## src/rtl/counter_bank_pkg.sv

```systemverilog
// counter_bank_pkg
// Shared constants and helpers for the counter bank.
//   DIR_UP / DIR_DN : values of a channel's dir input
//   clamp()         : min(value, limit), used to keep loaded values in range
package counter_bank_pkg;

   localparam logic DIR_UP = 1'b1;
   localparam logic DIR_DN = 1'b0;

   // Works on 32-bit operands so any channel width up to 31 bits can use it;
   // the caller narrows the result back to its own width.
   function automatic logic [31:0] clamp(input logic [31:0] value,
                                         input logic [31:0] limit);
      return (value > limit) ? limit : value;
   endfunction

endpackage

```

## src/rtl/counter_bank_if.sv

```systemverilog
// counter_bank_if
// Bundles the per-channel control and result buses of counter_bank.
//   en, dir, load : CH bits, one per channel
//   load_val, q   : CH*W bits, channel i in [i*W +: W]
//   wrap          : CH bits, registered wrap/saturation flags
// master drives the controls and reads results; slave is the counter bank.
interface counter_bank_if #(
   parameter int W  = 3,
   parameter int CH = 2
);
   logic [CH-1:0]   en;
   logic [CH-1:0]   dir;
   logic [CH-1:0]   load;
   logic [CH*W-1:0] load_val;
   logic [CH*W-1:0] q;
   logic [CH-1:0]   wrap;

   modport master (output en, output dir, output load, output load_val,
                   input q, input wrap);
   modport slave  (input en, input dir, input load, input load_val,
                   output q, output wrap);
endinterface

```

## src/rtl/updn_channel.sv

```systemverilog
// updn_channel
// One W-bit up/down counter running modulo MAX+1.
//   clk, reset (async, active-low)
//   en, dir (1 = up), load, load_val[W-1:0]
//   q[W-1:0]  registered count, never above MAX
//   wrap      registered flag, high in the cycle q shows a wrapped value
// Build option COUNTER_BANK_SAT_EN: saturate at 0 / MAX instead of wrapping;
// wrap then flags every enabled cycle that tries to pass the limit.
module updn_channel
   import counter_bank_pkg::*;
#(
   parameter int W   = 3,
   parameter int MAX = 2**W-1
) (
   input  logic         clk,
   input  logic         reset,
   input  logic         en,
   input  logic         dir,
   input  logic         load,
   input  logic [W-1:0] load_val,
   output logic [W-1:0] q,
   output logic         wrap
);

   localparam logic [W:0]   MAX_X = (W+1)'(MAX);
   localparam logic [W-1:0] MAX_Q = W'(MAX);

   logic [W:0]   q_x;
   logic [W-1:0] q_next;
   logic         wrap_next;

   // One extra bit of headroom so +1 at 2**W-1 and -1 at 0 stay in range.
   assign q_x = {1'b0, q};

   // Next-state selection: load beats enable, enable beats hold.
   // wrap defaults low so it only ever lasts the single cycle of a limit hit.
   always_comb begin
      q_next    = q;
      wrap_next = 1'b0;
      if (load) begin
         q_next = W'(clamp(32'(load_val), 32'(MAX)));
      end else if (en) begin
         if (dir == DIR_UP) begin
            if (q_x >= MAX_X) begin
               wrap_next = 1'b1;
`ifdef COUNTER_BANK_SAT_EN
               q_next    = MAX_Q;
`else
               q_next    = '0;
`endif
            end else begin
               q_next = W'(q_x + (W+1)'(1));
            end
         end else begin
            if (q_x == '0) begin
               wrap_next = 1'b1;
`ifdef COUNTER_BANK_SAT_EN
               q_next    = '0;
`else
               q_next    = MAX_Q;
`endif
            end else begin
               q_next = W'(q_x - (W+1)'(1));
            end
         end
      end
   end

   // Count and flag registers; reset clears both without waiting for a clock.
   always_ff @(posedge clk or negedge reset) begin
      if (!reset) begin
         q    <= '0;
         wrap <= 1'b0;
      end else begin
         q    <= q_next;
         wrap <= wrap_next;
      end
   end

endmodule

```

## src/rtl/counter_bank.sv

```systemverilog
// counter_bank
// CH independent up/down counters sharing one clock and reset.
//   clk    : rising-edge clock
//   reset  : asynchronous, active-low clear of every channel
//   bus    : counter_bank_if slave (en, dir, load, load_val in; q, wrap out)
// Parameters: W bits per channel, CH channels, MAX terminal count.
// Build option COUNTER_BANK_SAT_EN selects saturating instead of wrapping.
module counter_bank
   import counter_bank_pkg::*;
#(
   parameter int W   = 3,
   parameter int CH  = 2,
   parameter int MAX = 2**W-1
) (
   input  logic           clk,
   input  logic           reset,
   counter_bank_if.slave  bus
);

   // Each channel owns its own slice of the packed buses; nothing is shared.
   for (genvar i = 0; i < CH; i++) begin : g_ch
      updn_channel #(
         .W   (W),
         .MAX (MAX)
      ) u_channel (
         .clk      (clk),
         .reset    (reset),
         .en       (bus.en[i]),
         .dir      (bus.dir[i]),
         .load     (bus.load[i]),
         .load_val (bus.load_val[i*W +: W]),
         .q        (bus.q[i*W +: W]),
         .wrap     (bus.wrap[i])
      );
   end

endmodule
```

## src/flat_wrapper.sv

```systemverilog
// flat-port wrapper written by rule: the top's interface ports become plain ports
module counter_bank_flat import counter_bank_pkg::*;
#(
   parameter int W   = 3,
   parameter int CH  = 2,
   parameter int MAX = 2**W-1
)
  (clk, reset, bus_en, bus_dir, bus_load, bus_load_val, bus_q, bus_wrap);
  counter_bank_if #(.W(W), .CH(CH)) bus_i ();
  input  logic clk;
  input  logic reset;
  input wire logic [$bits(bus_i.en)-1:0] bus_en;
  input wire logic [$bits(bus_i.dir)-1:0] bus_dir;
  input wire logic [$bits(bus_i.load)-1:0] bus_load;
  input wire logic [$bits(bus_i.load_val)-1:0] bus_load_val;
  output wire logic [$bits(bus_i.q)-1:0] bus_q;
  output wire logic [$bits(bus_i.wrap)-1:0] bus_wrap;
  assign bus_i.en = bus_en;
  assign bus_i.dir = bus_dir;
  assign bus_i.load = bus_load;
  assign bus_i.load_val = bus_load_val;
  assign bus_q = bus_i.q;
  assign bus_wrap = bus_i.wrap;
  counter_bank #(.W(W), .CH(CH), .MAX(MAX)) u_core (.clk(clk), .reset(reset), .bus(bus_i));
endmodule
```

## config.mk

```make
export PLATFORM = ihp-sg13g2
export DESIGN_NAME = counter_bank_flat
export DESIGN_NICKNAME = d
export VERILOG_FILES = /design/src/rtl/counter_bank_pkg.sv /design/src/rtl/counter_bank_if.sv /design/src/rtl/updn_channel.sv /design/src/rtl/counter_bank.sv /design/src/flat_wrapper.sv
export SDC_FILE = /design/constraint.sdc
export NUM_CORES = 1
export LEC_CHECK = 0
export BUFFER_PORTS_ARGS = -buffer_cell sg13g2_buf_2
export CORE_AREA = 18 18 81 84
export CTS_CLUSTER_DIAMETER = 150
export DETAILED_ROUTE_END_ITERATION = 6
export DIE_AREA = 0 0 99 102
export HOLD_SLACK_MARGIN = 0.12
export PLACE_DENSITY_LB_ADDON = 0.3
export SKIP_CTS_REPAIR_TIMING = 1
export SYNTH_ARGS = -nofsm -noshare
export SYNTH_HDL_FRONTEND = slang
export SYNTH_SLANG_ARGS = --single-unit
```

## constraint.sdc

```tcl
create_clock -name clk -period 1 [get_ports clk]
set_clock_uncertainty 0.15 [all_clocks]
set_input_delay 0.2 -clock clk [delete_from_list [all_inputs] [get_ports clk]]
set_output_delay 0.2 -clock clk [all_outputs]
set_load 0.01 [all_outputs]
```

## ihp-sg13g2_excerpts/config.mk

```make
# Some lines of ihp-sg13g2/config.mk
# A value set with ?= is a default, which the design's own settings replace.
export DONT_USE_CELLS += \
sg13g2_lgcp_1 \
sg13g2_sighold \
sg13g2_slgcp_1 \
sg13g2_dfrbp_2
export CORE_MARGIN ?= 17.5
export PLACE_DENSITY ?= 0.65
export MIN_ROUTING_LAYER    ?= Metal2
export MAX_ROUTING_LAYER    ?= Metal5
```

## ihp-sg13g2_excerpts/tech.lef

```lef
# Some lines of ihp-sg13g2/lef/sg13g2_tech.lef
LAYER Metal1
  TYPE ROUTING ;
  DIRECTION HORIZONTAL ;
  PITCH 0.42 ;
  WIDTH 0.16 ;
END Metal1
LAYER Metal2
  TYPE ROUTING ;
  DIRECTION VERTICAL ;
  PITCH 0.48 ;
  WIDTH 0.20 ;
END Metal2
LAYER Metal3
  TYPE ROUTING ;
  DIRECTION HORIZONTAL ;
  PITCH 0.42 ;
  WIDTH 0.20 ;
END Metal3
LAYER Metal4
  TYPE ROUTING ;
  DIRECTION VERTICAL ;
  PITCH 0.48 ;
  WIDTH 0.20 ;
END Metal4
LAYER Metal5
  TYPE ROUTING ;
  DIRECTION HORIZONTAL ;
  PITCH 0.42 ;
  WIDTH 0.20 ;
END Metal5
# Some lines of ihp-sg13g2/lef/sg13g2_stdcell.lef
SITE CoreSite
  CLASS CORE ;
  SIZE 0.48 BY 3.78 ;
END CoreSite
```

## ihp-sg13g2_excerpts/setRC.tcl

```tcl
# Some lines of ihp-sg13g2/setRC.tcl
# kohm/um and pF/um, for estimates until the routed wires are extracted.
set_layer_rc -layer Metal2 -resistance 2.53519E-03 -capacitance 1.69121E-04
set_layer_rc -layer Metal3 -resistance 1.54329E-03 -capacitance 1.82832E-04
set_layer_rc -layer Metal4 -resistance 6.31424E-04 -capacitance 1.66454E-04
set_layer_rc -layer Metal5 -resistance 6.84051E-04 -capacitance 8.57431E-05
set_wire_rc -signal -resistance 2.07259E-03 -capacitance 1.73072E-04
set_wire_rc -clock -resistance 2.48603E-03 -capacitance 1.44812E-04
```

## ihp-sg13g2_excerpts/cells.lib

```liberty
/* Excerpt of the cell library that the flow read, with its values unchanged. Cells: for some kinds
   of gate, the type with the most total area after synthesis of run 1. It also covers part of the
   worst setup path after layout of run 1. Delay tables are given for some arcs of that path, cut to
   the rows and columns near its slews and loads. The other tables are samples, cut to their first
   index points. Other cells, attributes and tables are omitted. */
/* ihp-sg13g2/lib/sg13g2_stdcell_typ_1p20V_25C.lib */
library (sg13g2_stdcell_typ_1p20V_25C) {
  delay_model : table_lookup;
  capacitive_load_unit (1,pf);
  leakage_power_unit : "1pW";
  time_unit : "1ns";
  voltage_unit : "1V";
  nom_temperature : 25;
  nom_voltage : 1.2;
  operating_conditions (sg13g2_stdcell_typ_1p20V_25C) {
    process : 1;
    temperature : 25;
    voltage : 1.2;
  }
  lu_table_template (TIMING_DELAY_7x7ds1) {
    variable_1 : input_net_transition;
    variable_2 : total_output_net_capacitance;
  }
  power_lut_template (passive_POWER_7x1ds1) {
    variable_1 : input_transition_time;
  }
  cell (sg13g2_buf_1) {
    area : 7.2576;
    pin (X) {
      direction : "output";
      function : "A";
      timing () {
        related_pin : "A";
        timing_sense : positive_unate;
        timing_type : combinational;
        cell_rise (TIMING_DELAY_7x7ds1) {
          index_1 ("0.0966, 0.174");
          index_2 ("0.001, 0.0234");
          values ( \
            "0.0829743, 0.149228", \
            "0.103788, 0.170779" \
          );
        }
      }
    }
    pin (A) {
      direction : "input";
      capacitance : 0.00226339;
    }
  }
  cell (sg13g2_buf_2) {
    area : 9.072;
    pin (X) {
      direction : "output";
      function : "A";
      timing () {
        related_pin : "A";
        timing_sense : positive_unate;
        timing_type : combinational;
        cell_rise (TIMING_DELAY_7x7ds1) {
          index_1 ("0.0186, 0.0966");
          index_2 ("0.001, 0.0468");
          values ( \
            "0.0560683, 0.126202", \
            "0.0935084, 0.164723" \
          );
        }
      }
    }
    pin (A) {
      direction : "input";
      capacitance : 0.00261926;
    }
  }
  cell (sg13g2_dfrbpq_1) {
    area : 48.9888;
    cell_leakage_power : 510.516;
    pin (Q) {
      direction : "output";
      function : "IQ";
      timing () {
        related_pin : "CLK";
        timing_sense : non_unate;
        timing_type : rising_edge;
        cell_rise (TIMING_DELAY_7x7ds1) {
          index_1 ("0.0186, 0.0966");
          index_2 ("0.0234, 0.039");
          values ( \
            "0.221556, 0.264872", \
            "0.259702, 0.303134" \
          );
        }
      }
    }
    pin (CLK) {
      direction : "input";
      capacitance : 0.00276968;
      internal_power () {
        rise_power (passive_POWER_7x1ds1) {
          index_1 ("0.0186, 0.0966, 0.174");
          values ( \
            "0.0110468, 0.0106605, 0.0106869" \
          );
        }
      }
    }
    pin (D) {
      direction : "input";
      capacitance : 0.00141962;
    }
    pin (RESET_B) {
      direction : "input";
      capacitance : 0.00508666;
    }
    ff (IQ,IQN) {
      clear : "RESET_B'";
      clocked_on : "CLK";
      next_state : "D";
    }
  }
  cell (sg13g2_o21ai_1) {
    area : 9.072;
    cell_leakage_power : 126.64;
    pin (Y) {
      direction : "output";
      function : "!((A1+A2)*B1)";
    }
    pin (A1) {
      direction : "input";
      capacitance : 0.00337155;
    }
    pin (A2) {
      direction : "input";
      capacitance : 0.0033406;
    }
    pin (B1) {
      direction : "input";
      capacitance : 0.00320963;
    }
  }
  cell (sg13g2_xnor2_1) {
    area : 14.5152;
    cell_leakage_power : 194.767;
    pin (Y) {
      direction : "output";
      function : "!(A^B)";
    }
    pin (A) {
      direction : "input";
      capacitance : 0.00562179;
    }
    pin (B) {
      direction : "input";
      capacitance : 0.00508831;
    }
  }
}
```

======== After elaboration in Yosys (flattened, before gate mapping) ========
Index checks and enable logic that the tools add are counted.
word-level totals
  register bits ........................... 8
  bits of input ports ..................... 14
  logic and storage cells ................. 34
cells by class
  add/subtract/negate cells ............... 4
  order comparisons ....................... 2
  mux-type cells .......................... 20
  reduce and logical (&&, ||, !) cells .... 4
operators by type and width
  operator                                                             count
  3-bit two-way mux                                                    10
  1-bit two-way mux                                                    10
  4-bit zero test                                                      2
  3-bit by 1-bit adder with 3-bit output (second input constant)       2
  3-bit greater-or-equal comparator (second input constant)            2
  3-bit by 1-bit subtractor with 3-bit output (second input constant)  2
  2-bit nonzero test                                                   2

======== Longest topological paths before layout ========
Gate-level depths: netlist of run 1.
  depth after elaboration ................. 5
  gate-level depth with buffers ........... 4
  gate-level depth less buffers ........... 4

======== Cells and area by module ========
From an unflattened synthesis of run 1, not the netlist that was laid out.
unflattened totals
  cells, all modules ...................... 42
  area total of the unflattened synthesis .. 776.6 um^2
modules (own cells, without submodules)
  module        times used  cells an instance  area each (um^2)  sequential area each (um^2)
  updn_channel  2           21                 388.3             196.0

======== Worst setup path before layout of run 1 ========
Ideal clock, no wire load.
  path kind ............................... reg-to-reg
  start point ............................. register u_core.g_ch[0].u_channel.q[0]
  end point ............................... register u_core.g_ch[0].u_channel.q[2]
  library setup time ...................... 0.122 ns
  data arrival time ....................... 0.660 ns
  slack ................................... 0.068 ns
  stages on the path, launching flop included .. 5
  period minus slack after synthesis ...... 0.932 ns
  cells stage by stage .................... dfrbpq_1 and3_1 o21ai_1 xnor2_1 mux2_1
on the way
  longest elaborated chain between the ends .. 5
ends and longest elaborated chain
  element                                                              line                                    RTL
  start: declaration                                                   updn_channel.sv:21                      output logic [W-1:0] q,
  start signal: assignment                                             updn_channel.sv:75                      q <= q_next;
  3-bit by 1-bit subtractor with 3-bit output (tied with other cells)  updn_channel.sv:63                      q_next = W'(q_x - (W+1)'(1));
  3-bit two-way mux, on equally long branches                          updn_channel.sv:55, updn_channel.sv:44
  3-bit two-way mux *                                                  updn_channel.sv:43                      if (dir == DIR_UP) begin
  3-bit two-way mux *                                                  updn_channel.sv:42                      end else if (en) begin
  3-bit two-way mux *                                                  updn_channel.sv:40                      if (load) begin
Mark *: on every way between the ends. The rest lies on a longest branch, timed or not. The select of a mux whose other input is x is not followed.
A chain may end at the register's enable or synchronous reset.

======== Worst setup path after layout of run 1 ========
  start point ............................. register u_core.g_ch[0].u_channel.q[0]
  end point ............................... output port bus_q[0]
RTL lines
  element           line                RTL
  end: declaration  flat_wrapper.sv:16  output wire logic [$bits(bus_i.q)-1:0] bus_q;
No word-level cell between the ends.

======== Cells and area after synthesis of run 1, for the excerpt's cell types ========
cells by type
  cell type         count  area of all instances (um^2)
  dfrbpq_1          8      391.9
  xnor2_1           6      87.1
  o21ai_1           6      54.4
  buf_1             2      14.5
  other types (10)  22     241.3
  all cells         44     789.3

======== Slew, load and delay along the final worst setup path of run 1 ========
Extracted parasitics: loads include the wires, and delays are computed at the effective capacitance, not at the whole load.
launch
  path kind ............................... reg-to-output
  clock arrival at the launching flip-flop .. 0.1444 ns
arc by arc
  cell type  pins    transitions  input wire delay (ns)  input slew (ns)  fanout  load capacitance (pF)  arc delay (ns)
  dfrbpq_1   CLK->Q  rise->rise   0.0000                 0.0414           6       0.0289                 0.2478
  buf_1      A->X    rise->rise   0.0002                 0.1227           2       0.0110                 0.1196
  buf_2      A->X    rise->rise   0.0001                 0.0555           1       0.0134                 0.0928
at the end point
  data arrival time ....................... 0.6050 ns
  required time ........................... 0.6500 ns
  slack ................................... 0.0450 ns

==> run_results.csv, run 1 <==
group,metric,value,unit
setup_path,path_max_fanout,6,
power_and_ir_drop,cellLeakagePower,182,nW
timing,max_slew_margin,0.949,
cells_and_area,fin_nets,95,
timing,report.final.setup_viol,0,
floorplanning,dieArea,10100,um2
cts,htree_levels,1,
min_path,whs_endpoint,"u_core.g_ch[1].u_channel.wrap",
setup_path,reg2reg_to,"u_core.g_ch[0].u_channel.q[2]",
floorplanning,coreArea,4010,um2
floorplanning,tap_cells,0,
cts,cts.clk_slew.worst_paths,0.05,ns
placed_design,portBuffers,21,
timing,hold_viol_final,0,
drt,drt_pass1_iterations,4,
drt,drc,0,
cts,clock_latency,0.15,ns
logic_synthesis,ys_ff_latch,8,
setup_path,path_class,"reg2out",
setup_path,path_cells,"buf_1, buf_2",
grt,grt_pass1_wl,2.41,mm
grt,grt-ovfl-total,0,
timing,hold_slack,0.113,ns
drt,wl_metal3,695,um
setup_path,critPathLaunchType,"register",
logic_synthesis,syn_area,789,um2
min_path,min_path_type,"in2reg",
grt,antenna_found_initial,0,
floorplanning,start_util,0.197,
power_and_ir_drop,powerDensity,672,nW/um2
timing,fin_crit,0.955,ns
timing,rsz0062_at_grt,"no",
drt,routed_wl,1.67,mm
floorplanning,die_h,102,um
cts,cts_buffer_depth,2,
drt,antenna_left,0,
timing,fin_crit_sh,0.955,
min_path,min_from,"bus_dir[1]",
timing,worst_pin_slew,0.129,ns
timing,drv_slew,0,
logic_synthesis,synth.lib_cells_used.distinct,14,
timing,drv_fanout,0,
setup_path,critPathSlowestCell,"dfrbpq_1",
drt,metal2Wirelength,971,um
cts,cts_tree,"done",
cells_and_area,post-route-util,0.295,
drt,vias,395,
logic_synthesis,yosysWarnings,1,
placed_design,gp_congestion,0.488,
run,drv_cap,0,
grt,grt_usage,0.0235,
setup_path,cp.depth,2,
grt,grt_pass1_vias,400,
setup_path,reg2reg_slack,0.04,ns
timing,fin_tns_setup,0,ns
cts,cts_root_buffer,"buf_2",
floorplanning,num_io_pins,22,
outcome,run_status,"completed",
cells_and_area,drive_gt1_frac,0.329,
logic_synthesis,syn_area_per_cell,17.9,um2
setup_path,crit_family,"flip-flops",
cells_and_area,num_antenna_cells,0,
setup_path,reg2regPathDepth,4,
floorplanning,die_w,99,um
cells_and_area,nFillCells,284,
drt,routedWlPerCell,21.1,um
setup_path,critPathCaptureType,"output pin",
setup_path,required,0.65,ns
setup_path,critPathBufInv,2,
setup_path,critPathArrivalTime,0.61,ns
drt,drt-initial-drc-count,9,
timing,fmax,1050,MHz
logic_synthesis,synth_fp_nets,58,
drt,metal4_length,0,um
cts,cts_sinks,8,
min_path,min_path_cells,3,
setup_path,timing.rr.start,"u_core.g_ch[0].u_channel.q[0]",
logic_synthesis,ys_seq_area_frac,0.497,
grt,grt_max_degree,9,
cells_and_area,syn_to_final_growth,50.1,%
setup_path,critPathMaxStageDelay,0.25,ns
floorplanning,row_count,17,
logic_synthesis,synthCells,44,
drt,drt-vias-per-instance,5.00,
cts,numCtsBuffers,3,
power_and_ir_drop,vdd_drop_max,0.00248,V
placed_design,dp_hpwl,1.33,mm
[layer usage]
layer	vias to the layer above	track usage	share of wire
Metal1	230	-	-
Metal2	165	0.0536	0.58
Metal3	0	0.0412	0.42
Metal4	0	0	0
Metal5	-	0	0
[flip-flops by register name, indices dropped and copies added (netlist names)]
signal / flops
u_core.g_ch.u_channel.q: 6
u_core.g_ch.u_channel.wrap: 2
[power breakdown]
part	internal (mW)	switching, mW
clock	0.0591	0.0609
combinational	0.103	0.0682
sequential	0.476	0.0284
[how the worst max path moves through the flow]
stage	start	endpoint	slack (ns)
2_1_floorplan	u_core.g_ch[0].u_channel.q[0]	u_core.g_ch[0].u_channel.q[2]	0.07
3_3_place_gp	bus_dir[1]	u_core.g_ch[1].u_channel.q[2]	0.04
3_5_place_dp	bus_dir[0]	u_core.g_ch[0].u_channel.q[2]	0.03
4_1_cts	u_core.g_ch[0].u_channel.q[0]	bus_q[0]	0.06
5_1_grt	u_core.g_ch[0].u_channel.q[1]	u_core.g_ch[0].u_channel.q[2]	0.003
6_report	u_core.g_ch[0].u_channel.q[0]	bus_q[0]	0.04
[stage by stage]
stage / std cells / setup WS, ns / power, mW / instance area [um2]
2_1_floorplan: 44 / 0.0684 / 0.580 / 789
3_3_place_gp: 66 / 0.0423 / 0.656 / 987
3_5_place_dp: 66 / 0.0318 / 0.657 / 987
4_1_cts: 69 / 0.0568 / 0.780 / 1010
5_1_grt: 79 / 0.00316 / 0.836 / 1180
6_report: 79 / 0.0450 / 0.796 / 1180
[worst register-to-register path: stages, from the launching register on]
cell and delay (ns):
dfrbpq_1 0.25, and3_1 0.15, o21ai_1 0.08, xnor2_1 0.10, mux2_1 0.11
[synthesized netlist by cell type]
| library cell | number | area (um2) |
|---|---|---|
| dfrbpq_1 | 8 | 392 |
| nand2_1 | 6 | 43.5 |
| o21ai_1 | 6 | 54.4 |
| xnor2_1 | 6 | 87.1 |
| a21oi_1 | 2 | 18.1 |
| and3_1 | 2 | 25.4 |
| buf_1 | 2 | 14.5 |
| mux2_1 | 2 | 36.3 |
| nand2b_1 | 2 | 18.1 |
| nand4_1 | 2 | 21.8 |
| nor3_1 | 2 | 18.1 |
| xor2_1 | 2 | 29.0 |
| or4_1 | 1 | 14.5 |
| or4_2 | 1 | 16.3 |
[cell families (layout without fill, tap and decap cells)]
kind of cell / Yosys count / in the layout / synth area share
simple gates: 16 / 16 / 0.200
compound gates: 8 / 8 / 0.0920
xor+xnor: 8 / 8 / 0.147
flops: 8 / 8 / 0.497
mux: 2 / 2 / 0.0460
buf+inv: 2 / 37 / 0.0184
[placed cells by master, fill, tap and decap left out]
cell           instances
o21ai_1                6
nand2b_1               2
nand4_1                2
buf_1                  3
or4_1                  1
nor3_1                 1
buf_2                 24
mux2_1                 2
xnor2_1                6
nand2_1                6
or4_2                  1
xor2_1                 2
nor3_2                 1
and3_1                 2
a21oi_1                2
dfrbpq_1               8
dlygate4sd3_1         10
[final cells by class]
type	instances	area, um2	area share
Sequential cell	8	392	0.331
Timing Repair Buffer	34	376	0.317
Clock buffer	3	27.2	0.0230
Multi-Input combinational cell	34	390	0.329
Power figures use the tool's default switching activity.
==> inputs of run 2 (changes only) <==
--- a/config.mk
+++ b/config.mk
@@ -5,6 +5,7 @@
 export SDC_FILE = /design/constraint.sdc
 export NUM_CORES = 1
 export LEC_CHECK = 0
+export ABC_AREA = 1
 export BUFFER_PORTS_ARGS = -buffer_cell sg13g2_buf_2
 export CORE_AREA = 18 18 81 84
 export CTS_CLUSTER_DIAMETER = 150
==> run 2 against run 1 <==
  * Non-clock buffer count down 8
  * Combinational power shrank 22%
  * Worst hold slack better by 0.00095 ns
  * Setup slack better by 0.045 ns
  * Clock-buffer cell count did not move
  * Sequential cell count stayed put
==> run_results.csv, run 2 <==
group,metric,value,unit
timing,drv_fanout,0,
grt,grt_usage,0.0272,
timing,hold_viol_final,0,
timing,drv_slew,0,
logic_synthesis,yosysTopAreaCellShare,0.466,
cells_and_area,syn_to_final_growth,33.2,%
cts,cts_buffer_depth,2,
floorplanning,num_io_pins,22,
logic_synthesis,syn_area,842,um2
logic_synthesis,synth_flop_cell,"dfrbpq_1",
setup_path,critPathLaunchType,"register",
cells_and_area,multiInputGateArea,414,um2
timing,fmax,1100,MHz
floorplanning,dieArea,10100,um2
logic_synthesis,synth.lib_cells_used.distinct,12,
cells_and_area,num_antenna_cells,0,
timing,fin_crit_sh,0.910,
cts,cts_tree,"done",
cells_and_area,layout_common_cells,"buf_2 (24), nand2_1 (23), nand3_1 (10)",
grt,antenna_found_initial,0,
power_and_ir_drop,vdd_drop_max,0.0114,V
placed_design,place_area,1020,um2
logic_synthesis,yosysWarnings,1,
cts,cts.clk_slew.worst_paths,0.05,ns
outcome,run_status,"completed",
cts,numCtsBuffers,3,
cells_and_area,regArea,397,um2
logic_synthesis,ys_seq_area_frac,0.466,
drt,routed_wl,1.87,mm
logic_synthesis,synth_fp_nets,78,
cells_and_area,largest_register_ffs,6,
logic_synthesis,yosys.area_share.simple,0.397,
power_and_ir_drop,cellLeakagePower,184,nW
cells_and_area,reg_top3,"u_core.g_ch.u_channel.q (6), u_core.g_ch.u_channel.wrap (2)",
logic_synthesis,synth_mux_area_frac,0,
floorplanning,row_count,17,
drt,wl_metal3,1.02,mm
setup_path,critPathArrivalTime,0.80,ns
drt,vias,487,
power_and_ir_drop,p_total,0.757,mW
logic_synthesis,synth-xor-area-share,0,
setup_path,path_class,"reg2reg",
logic_synthesis,synthCells,64,
logic_synthesis,synth.most_common_cell,"nand2_1",
cts,cts_root_buffer,"buf_2",
setup_path,crit_start,"u_core.g_ch[0].u_channel.q[1]",
min_path,min_from,"bus_load_val[2]",
logic_synthesis,syn_area_per_cell,13.2,um2
setup_path,required,0.89,ns
cells_and_area,post-route-cell-area,1120,um2
floorplanning,tap_cells,0,
drt,metal2Wirelength,845,um
grt,grt-ovfl-total,0,
cells_and_area,fin_nets,107,
timing,max_slew_margin,0.922,
grt,grt_pass1_wl,2.96,mm
drt,antenna_left,0,
logic_synthesis,ys_ff_latch,8,
drt,metal4_length,0,um
drt,drc,0,
timing,fin_crit,0.910,ns
cts,clock_latency,0.15,ns
placed_design,dp_hpwl,1.52,mm
timing,hold_slack,0.114,ns
drt,drt-initial-drc-count,26,
drt,drt_pass1_iterations,4,
cells_and_area,final_common_cell,"buf_2",
logic_synthesis,yosysTopAreaCell,"dfrbpq_1",
floorplanning,die_h,102,um
run,drv_cap,0,
cells_and_area,nFillCells,285,
setup_path,path_max_fanout,6,
placed_design,portBuffers,21,
floorplanning,coreArea,4010,um2
drt,drt-vias-per-instance,5.35,
cts,cts_sinks,8,
timing,report.final.setup_viol,0,
power_and_ir_drop,powerDensity,675,nW/um2
min_path,min_path_type,"in2reg",
setup_path,critPathCaptureType,"register",
drt,routedWlPerCell,20.5,um
grt,grt_pass1_vias,499,
cts,htree_levels,1,
timing,worst_pin_slew,0.196,ns
cells_and_area,drive_gt1_frac,0.319,
placed_design,gp_congestion,0.497,
logic_synthesis,synth_compound_area_frac,0.0947,
cells_and_area,top_register,"u_core.g_ch.u_channel.q",
floorplanning,die_w,99,um
logic_synthesis,synth_comb_area_leader,"simple AND/OR/NAND/NOR gates",
setup_path,timing.rr.start,"u_core.g_ch[0].u_channel.q[1]",
logic_synthesis,synth_common_cells,"nand2_1 (23), nand3_1 (10), dfrbpq_1 (8)",
logic_synthesis,ys_top_cells_by_area,"dfrbpq_1 (47%), nand2_1 (20%), nand3_1 (11%)",
grt,grt_max_degree,9,
floorplanning,start_util,0.210,
==> run 2: changes by cell type after synthesis, sizes merged, moves of 4 or more <==
cell   previous run  this run
xnor2             6         0
inv               0         4
o21ai             6         2
nand2             6        24
nor2              0         4
a22oi             0         4
nand3             0        10
==> run 2: through the flow <==
stage               cells  worst slack, ns  setup TNS (ns)  utilization
global placement       83           0.0772               0        0.254
finish                 91           0.0896               0        0.280
global route           91         -0.00224        -0.00224        0.280
detailed placement     83           0.0567               0        0.254
CTS                    86           0.0421               0        0.261
floorplan              64            0.135               0            -
==> run 2: cell type report <==
type                       count  share of cell area
multi-input combinational     50               0.369
sequential                     8               0.354
timing repair buffer          26               0.233
clock buffer                   3              0.0243
inverter                       4              0.0194
==> run 2: worst max-delay path, cell delays in order (launching register included) <==
cell and delay [ns]:
dfrbpq_1 0.23, nor2_1 0.08, nand2_1 0.11, nand2_1 0.06, nand2_1 0.05, nand2_1 0.04, nand2_1 0.05, nand2_1 0.04
==> run 2: final timing paths <==
kind	to	cells after the start	slack (ns)
max	u_core.g_ch[0].u_channel.q[2]	7	0.09
min	u_core.g_ch[0].u_channel.q[2]	3	0.11
max reg2reg	u_core.g_ch[0].u_channel.q[2]	7	0.09
min reg2reg	u_core.g_ch[1].u_channel.wrap	2	0.20
max in group asynchronous	u_core.g_ch[1].u_channel.q[2]	1	0.53
min in group asynchronous	u_core.g_ch[0].u_channel.q[0]	1	0.15
==> run 2: power breakdown <==
group          internal, mW  switching, mW
Combinational        0.0689         0.0663
Clock                0.0593         0.0670
Sequential            0.470         0.0251
==> run 2: layer usage <==
layer,track usage,share of wire
Metal5,0,0
Metal4,0,0
Metal3,0.0546,0.55
Metal2,0.0536,0.45
==> run 2: logic make-up after synthesis <==
| family | Yosys count |
|---|---|
| flip-flops | 8 |
| AND/OR/NAND/NOR | 42 |
| buffers and inverters | 6 |
| AO/OA/AOI/OAI | 8 |
==> inputs of run 3 (changes only) <==
--- a/config.mk
+++ b/config.mk
@@ -5,7 +5,7 @@
 export SDC_FILE = /design/constraint.sdc
 export NUM_CORES = 1
 export LEC_CHECK = 0
-export ABC_AREA = 1
+export ABC_AREA = 0
 export BUFFER_PORTS_ARGS = -buffer_cell sg13g2_buf_2
 export CORE_AREA = 18 18 81 84
 export CTS_CLUSTER_DIAMETER = 150
@@ -13,6 +13,7 @@
 export DIE_AREA = 0 0 99 102
 export HOLD_SLACK_MARGIN = 0.12
 export PLACE_DENSITY_LB_ADDON = 0.3
+export SETUP_SLACK_MARGIN = 0.3
 export SKIP_CTS_REPAIR_TIMING = 1
 export SYNTH_ARGS = -nofsm -noshare
 export SYNTH_HDL_FRONTEND = slang
==> constraint.sdc (replaced) <==
create_clock -name clk -period 0.83 [get_ports clk]
set_clock_uncertainty 0.15 [all_clocks]
set_input_delay 0.166 -clock clk [delete_from_list [all_inputs] [get_ports clk]]
set_output_delay 0.166 -clock clk [all_outputs]
set_load 0.01 [all_outputs]
==> run 3 against run 2 <==
  * The flow now finishes with violations (setup timing)
  * First-iteration DRC count is 58% lower
  * Register-to-register slack worse by 0.13 ns
  * Wire length is 12% lower
  * Non-clock buffer count rose by 9
  * Clock-buffer cell count is 1 higher
  * Setup slack lost 0.13 ns
  * Sequential power up 24%
  * Critical path type unchanged
  * Highest routed layer unchanged
==> run_results.csv, run 3 (same netlist as run 1, synthesis figures left out) <==
group,metric,value,unit
cells_and_area,stdcell_count,81,
setup_path,path_class,"reg2reg",
placed_design,portBuffers,21,
power_and_ir_drop,cellLeakagePower,182,nW
timing,worst_pin_slew,0.115,ns
drt,metal2Wirelength,997,um
drt,drt_pass1_iterations,3,
power_and_ir_drop,vdd_drop_max,0.00593,V
timing,drv_fanout,0,
floorplanning,row_count,17,
floorplanning,tap_cells,0,
placed_design,pre_cts_slack,-0.106,ns
placed_design,gp_congestion,0.471,
outcome,violations,"setup timing",
cts,cts_sinks,8,
grt,grt_pass1_vias,402,
power_and_ir_drop,powerDensity,882,nW/um2
floorplanning,num_io_pins,22,
cts,clock_latency,0.15,ns
placed_design,place_area,1050,um2
grt,grt_usage,0.0235,
placed_design,dp_hpwl,1.35,mm
setup_path,timing.rr.start,"u_core.g_ch[1].u_channel.q[1]",
setup_path,path_max_fanout,4,
grt,grt_pass1_wl,2.49,mm
min_path,whs_endpoint,"u_core.g_ch[0].u_channel.q[1]",
drt,metal4_length,0,um
timing,fin_crit_sh,1.05,
floorplanning,start_util,0.197,
timing,drv_slew,0,
setup_path,critPathMaxStageDelay,0.21,ns
cts,htree_levels,1,
cells_and_area,fin_nets,96,
drt,wl_metal3,648,um
cts,cts_buffer_depth,2,
timing,max_slew_margin,0.954,
cells_and_area,post-route-cell-area,1170,um2
min_path,min_path_cells,3,
cells_and_area,top_register,"u_core.g_ch.u_channel.q",
drt,drc,0,
timing,rsz0062_at_grt,"yes",
outcome,run_status,"complete, but fails checks",
floorplanning,dieArea,10100,um2
grt,grt_max_degree,9,
timing,fmax,1150,MHz
setup_path,required,0.72,ns
setup_path,critPathArrivalTime,0.76,ns
cells_and_area,num_antenna_cells,0,
setup_path,crit_family,"flip-flops",
timing,setup_ws,-0.0424,ns
setup_path,critPathCaptureType,"register",
drt,routedWlPerCell,20.3,um
setup_path,critPathLaunchType,"register",
run,drv_cap,0,
drt,antenna_left,0,
setup_path,reg2reg_slack,-0.04,ns
timing,hold_viol_final,0,
setup_path,path_cells,"and3_1, o21ai_1, xnor2_1, mux2_1",
power_and_ir_drop,p_total,1.03,mW
cts,cts.clk_slew.worst_paths,0.05,ns
grt,grt-ovfl-total,0,
timing,fin_crit,0.872,ns
cells_and_area,final_common_cell,"buf_2",
floorplanning,die_w,99,um
setup_path,reg2reg_to,"u_core.g_ch[1].u_channel.q[2]",
placed_design,dp_cells,74,
floorplanning,coreArea,4010,um2
cells_and_area,reg_top3,"u_core.g_ch.u_channel.q (6), u_core.g_ch.u_channel.wrap (2)",
cells_and_area,drive_gt1_frac,0.432,
setup_path,critPathBufInv,0,
cells_and_area,syn_to_final_growth,47.8,%
grt,antenna_found_initial,0,
drt,vias,381,
min_path,min_path_type,"in2reg",
cells_and_area,largest_register_ffs,6,
cts,cts_root_buffer,"buf_2",
drt,routed_wl,1.65,mm
min_path,min_from,"bus_load_val[1]",
timing,hold_slack,0.0266,ns
floorplanning,die_h,102,um
setup_path,reg2regPathDepth,4,
cells_and_area,layout_common_cells,"buf_2 (24), buf_1 (12)",
cts,cts_tree,"done",
timing,report.final.setup_viol,5,
cts,numCtsBuffers,3,
drt,drt-initial-drc-count,11,
drt,drt-vias-per-instance,4.70,
setup_path,critPathSlowestCell,"dfrbpq_2",
[run 3: cell types whose count changed in the layout (fill, tap and decap cells not counted), moves of 3 or more]
| cell | previous run | this run |
|---|---|---|
| dfrbpq_1 | 5 | 2 |
| a22oi_1 | 4 | 0 |
| dlygate4sd3_1 | 3 | 0 |
| nor2_1 | 4 | 0 |
| xnor2_1 | 0 | 6 |
| buf_8 | 0 | 3 |
| nand2_1 | 23 | 6 |
| buf_1 | 1 | 12 |
| dfrbpq_2 | 3 | 6 |
| o21ai_1 | 2 | 6 |
| nand3_1 | 10 | 0 |
| inv_1 | 4 | 0 |
[run 3: report_power, final]
group	total (mW)	switching, mW	internal [mW]
clock	0.166	0.0809	0.0848
combinational	0.248	0.0944	0.154
sequential	0.615	0.0307	0.585
[run 3: worst max path at each step]
| stage | from | to | slack, ns | depth (start not counted) |
|---|---|---|---|---|
| 2_1_floorplan | u_core.g_ch[0].u_channel.q[0] | u_core.g_ch[0].u_channel.q[2] | -0.05 | 4 |
| 3_3_place_gp | bus_dir[1] | u_core.g_ch[1].u_channel.q[2] | -0.09 | 5 |
| 3_5_place_dp | bus_dir[1] | u_core.g_ch[1].u_channel.q[2] | -0.11 | 5 |
| 4_1_cts | u_core.g_ch[1].u_channel.q[0] | u_core.g_ch[1].u_channel.q[2] | -0.05 | 4 |
| 5_1_grt | u_core.g_ch[0].u_channel.q[1] | u_core.g_ch[0].u_channel.q[2] | -0.08 | 4 |
| 6_report | u_core.g_ch[1].u_channel.q[1] | u_core.g_ch[1].u_channel.q[2] | -0.04 | 4 |
[run 3: final cells by class]
class | count | area, um2
Clock buffer | 4 | 34.5
Fill cell | 288 | 2840
Multi-Input combinational cell | 34 | 388
Timing Repair Buffer | 35 | 341
Sequential cell | 8 | 403
[run 3: per-stage QoR]
| step | utilization | setup TNS, ns |
|---|---|---|
| 2_1_floorplan | - | -0.0837 |
| 3_3_place_gp | 0.263 | -0.332 |
| 3_5_place_dp | 0.263 | -0.355 |
| 4_1_cts | 0.271 | -0.223 |
| 5_1_grt | 0.291 | -0.481 |
| 6_report | 0.291 | -0.106 |
[run 3: worst register-to-register path, delay by kind of cell, from the launching register on]
kind	cells	stage delay (ns)
compound gates	1	0.07
xor+xnor	1	0.10
flops	1	0.21
mux	1	0.11
simple gates	1	0.13
[run 3: routing by layer]
metal	track usage	part of all wire	up-vias
Metal4	0	0	0
Metal2	0.0569	0.61	147
Metal5	0	0	-
Metal3	0.0386	0.39	0
Metal1	-	-	234
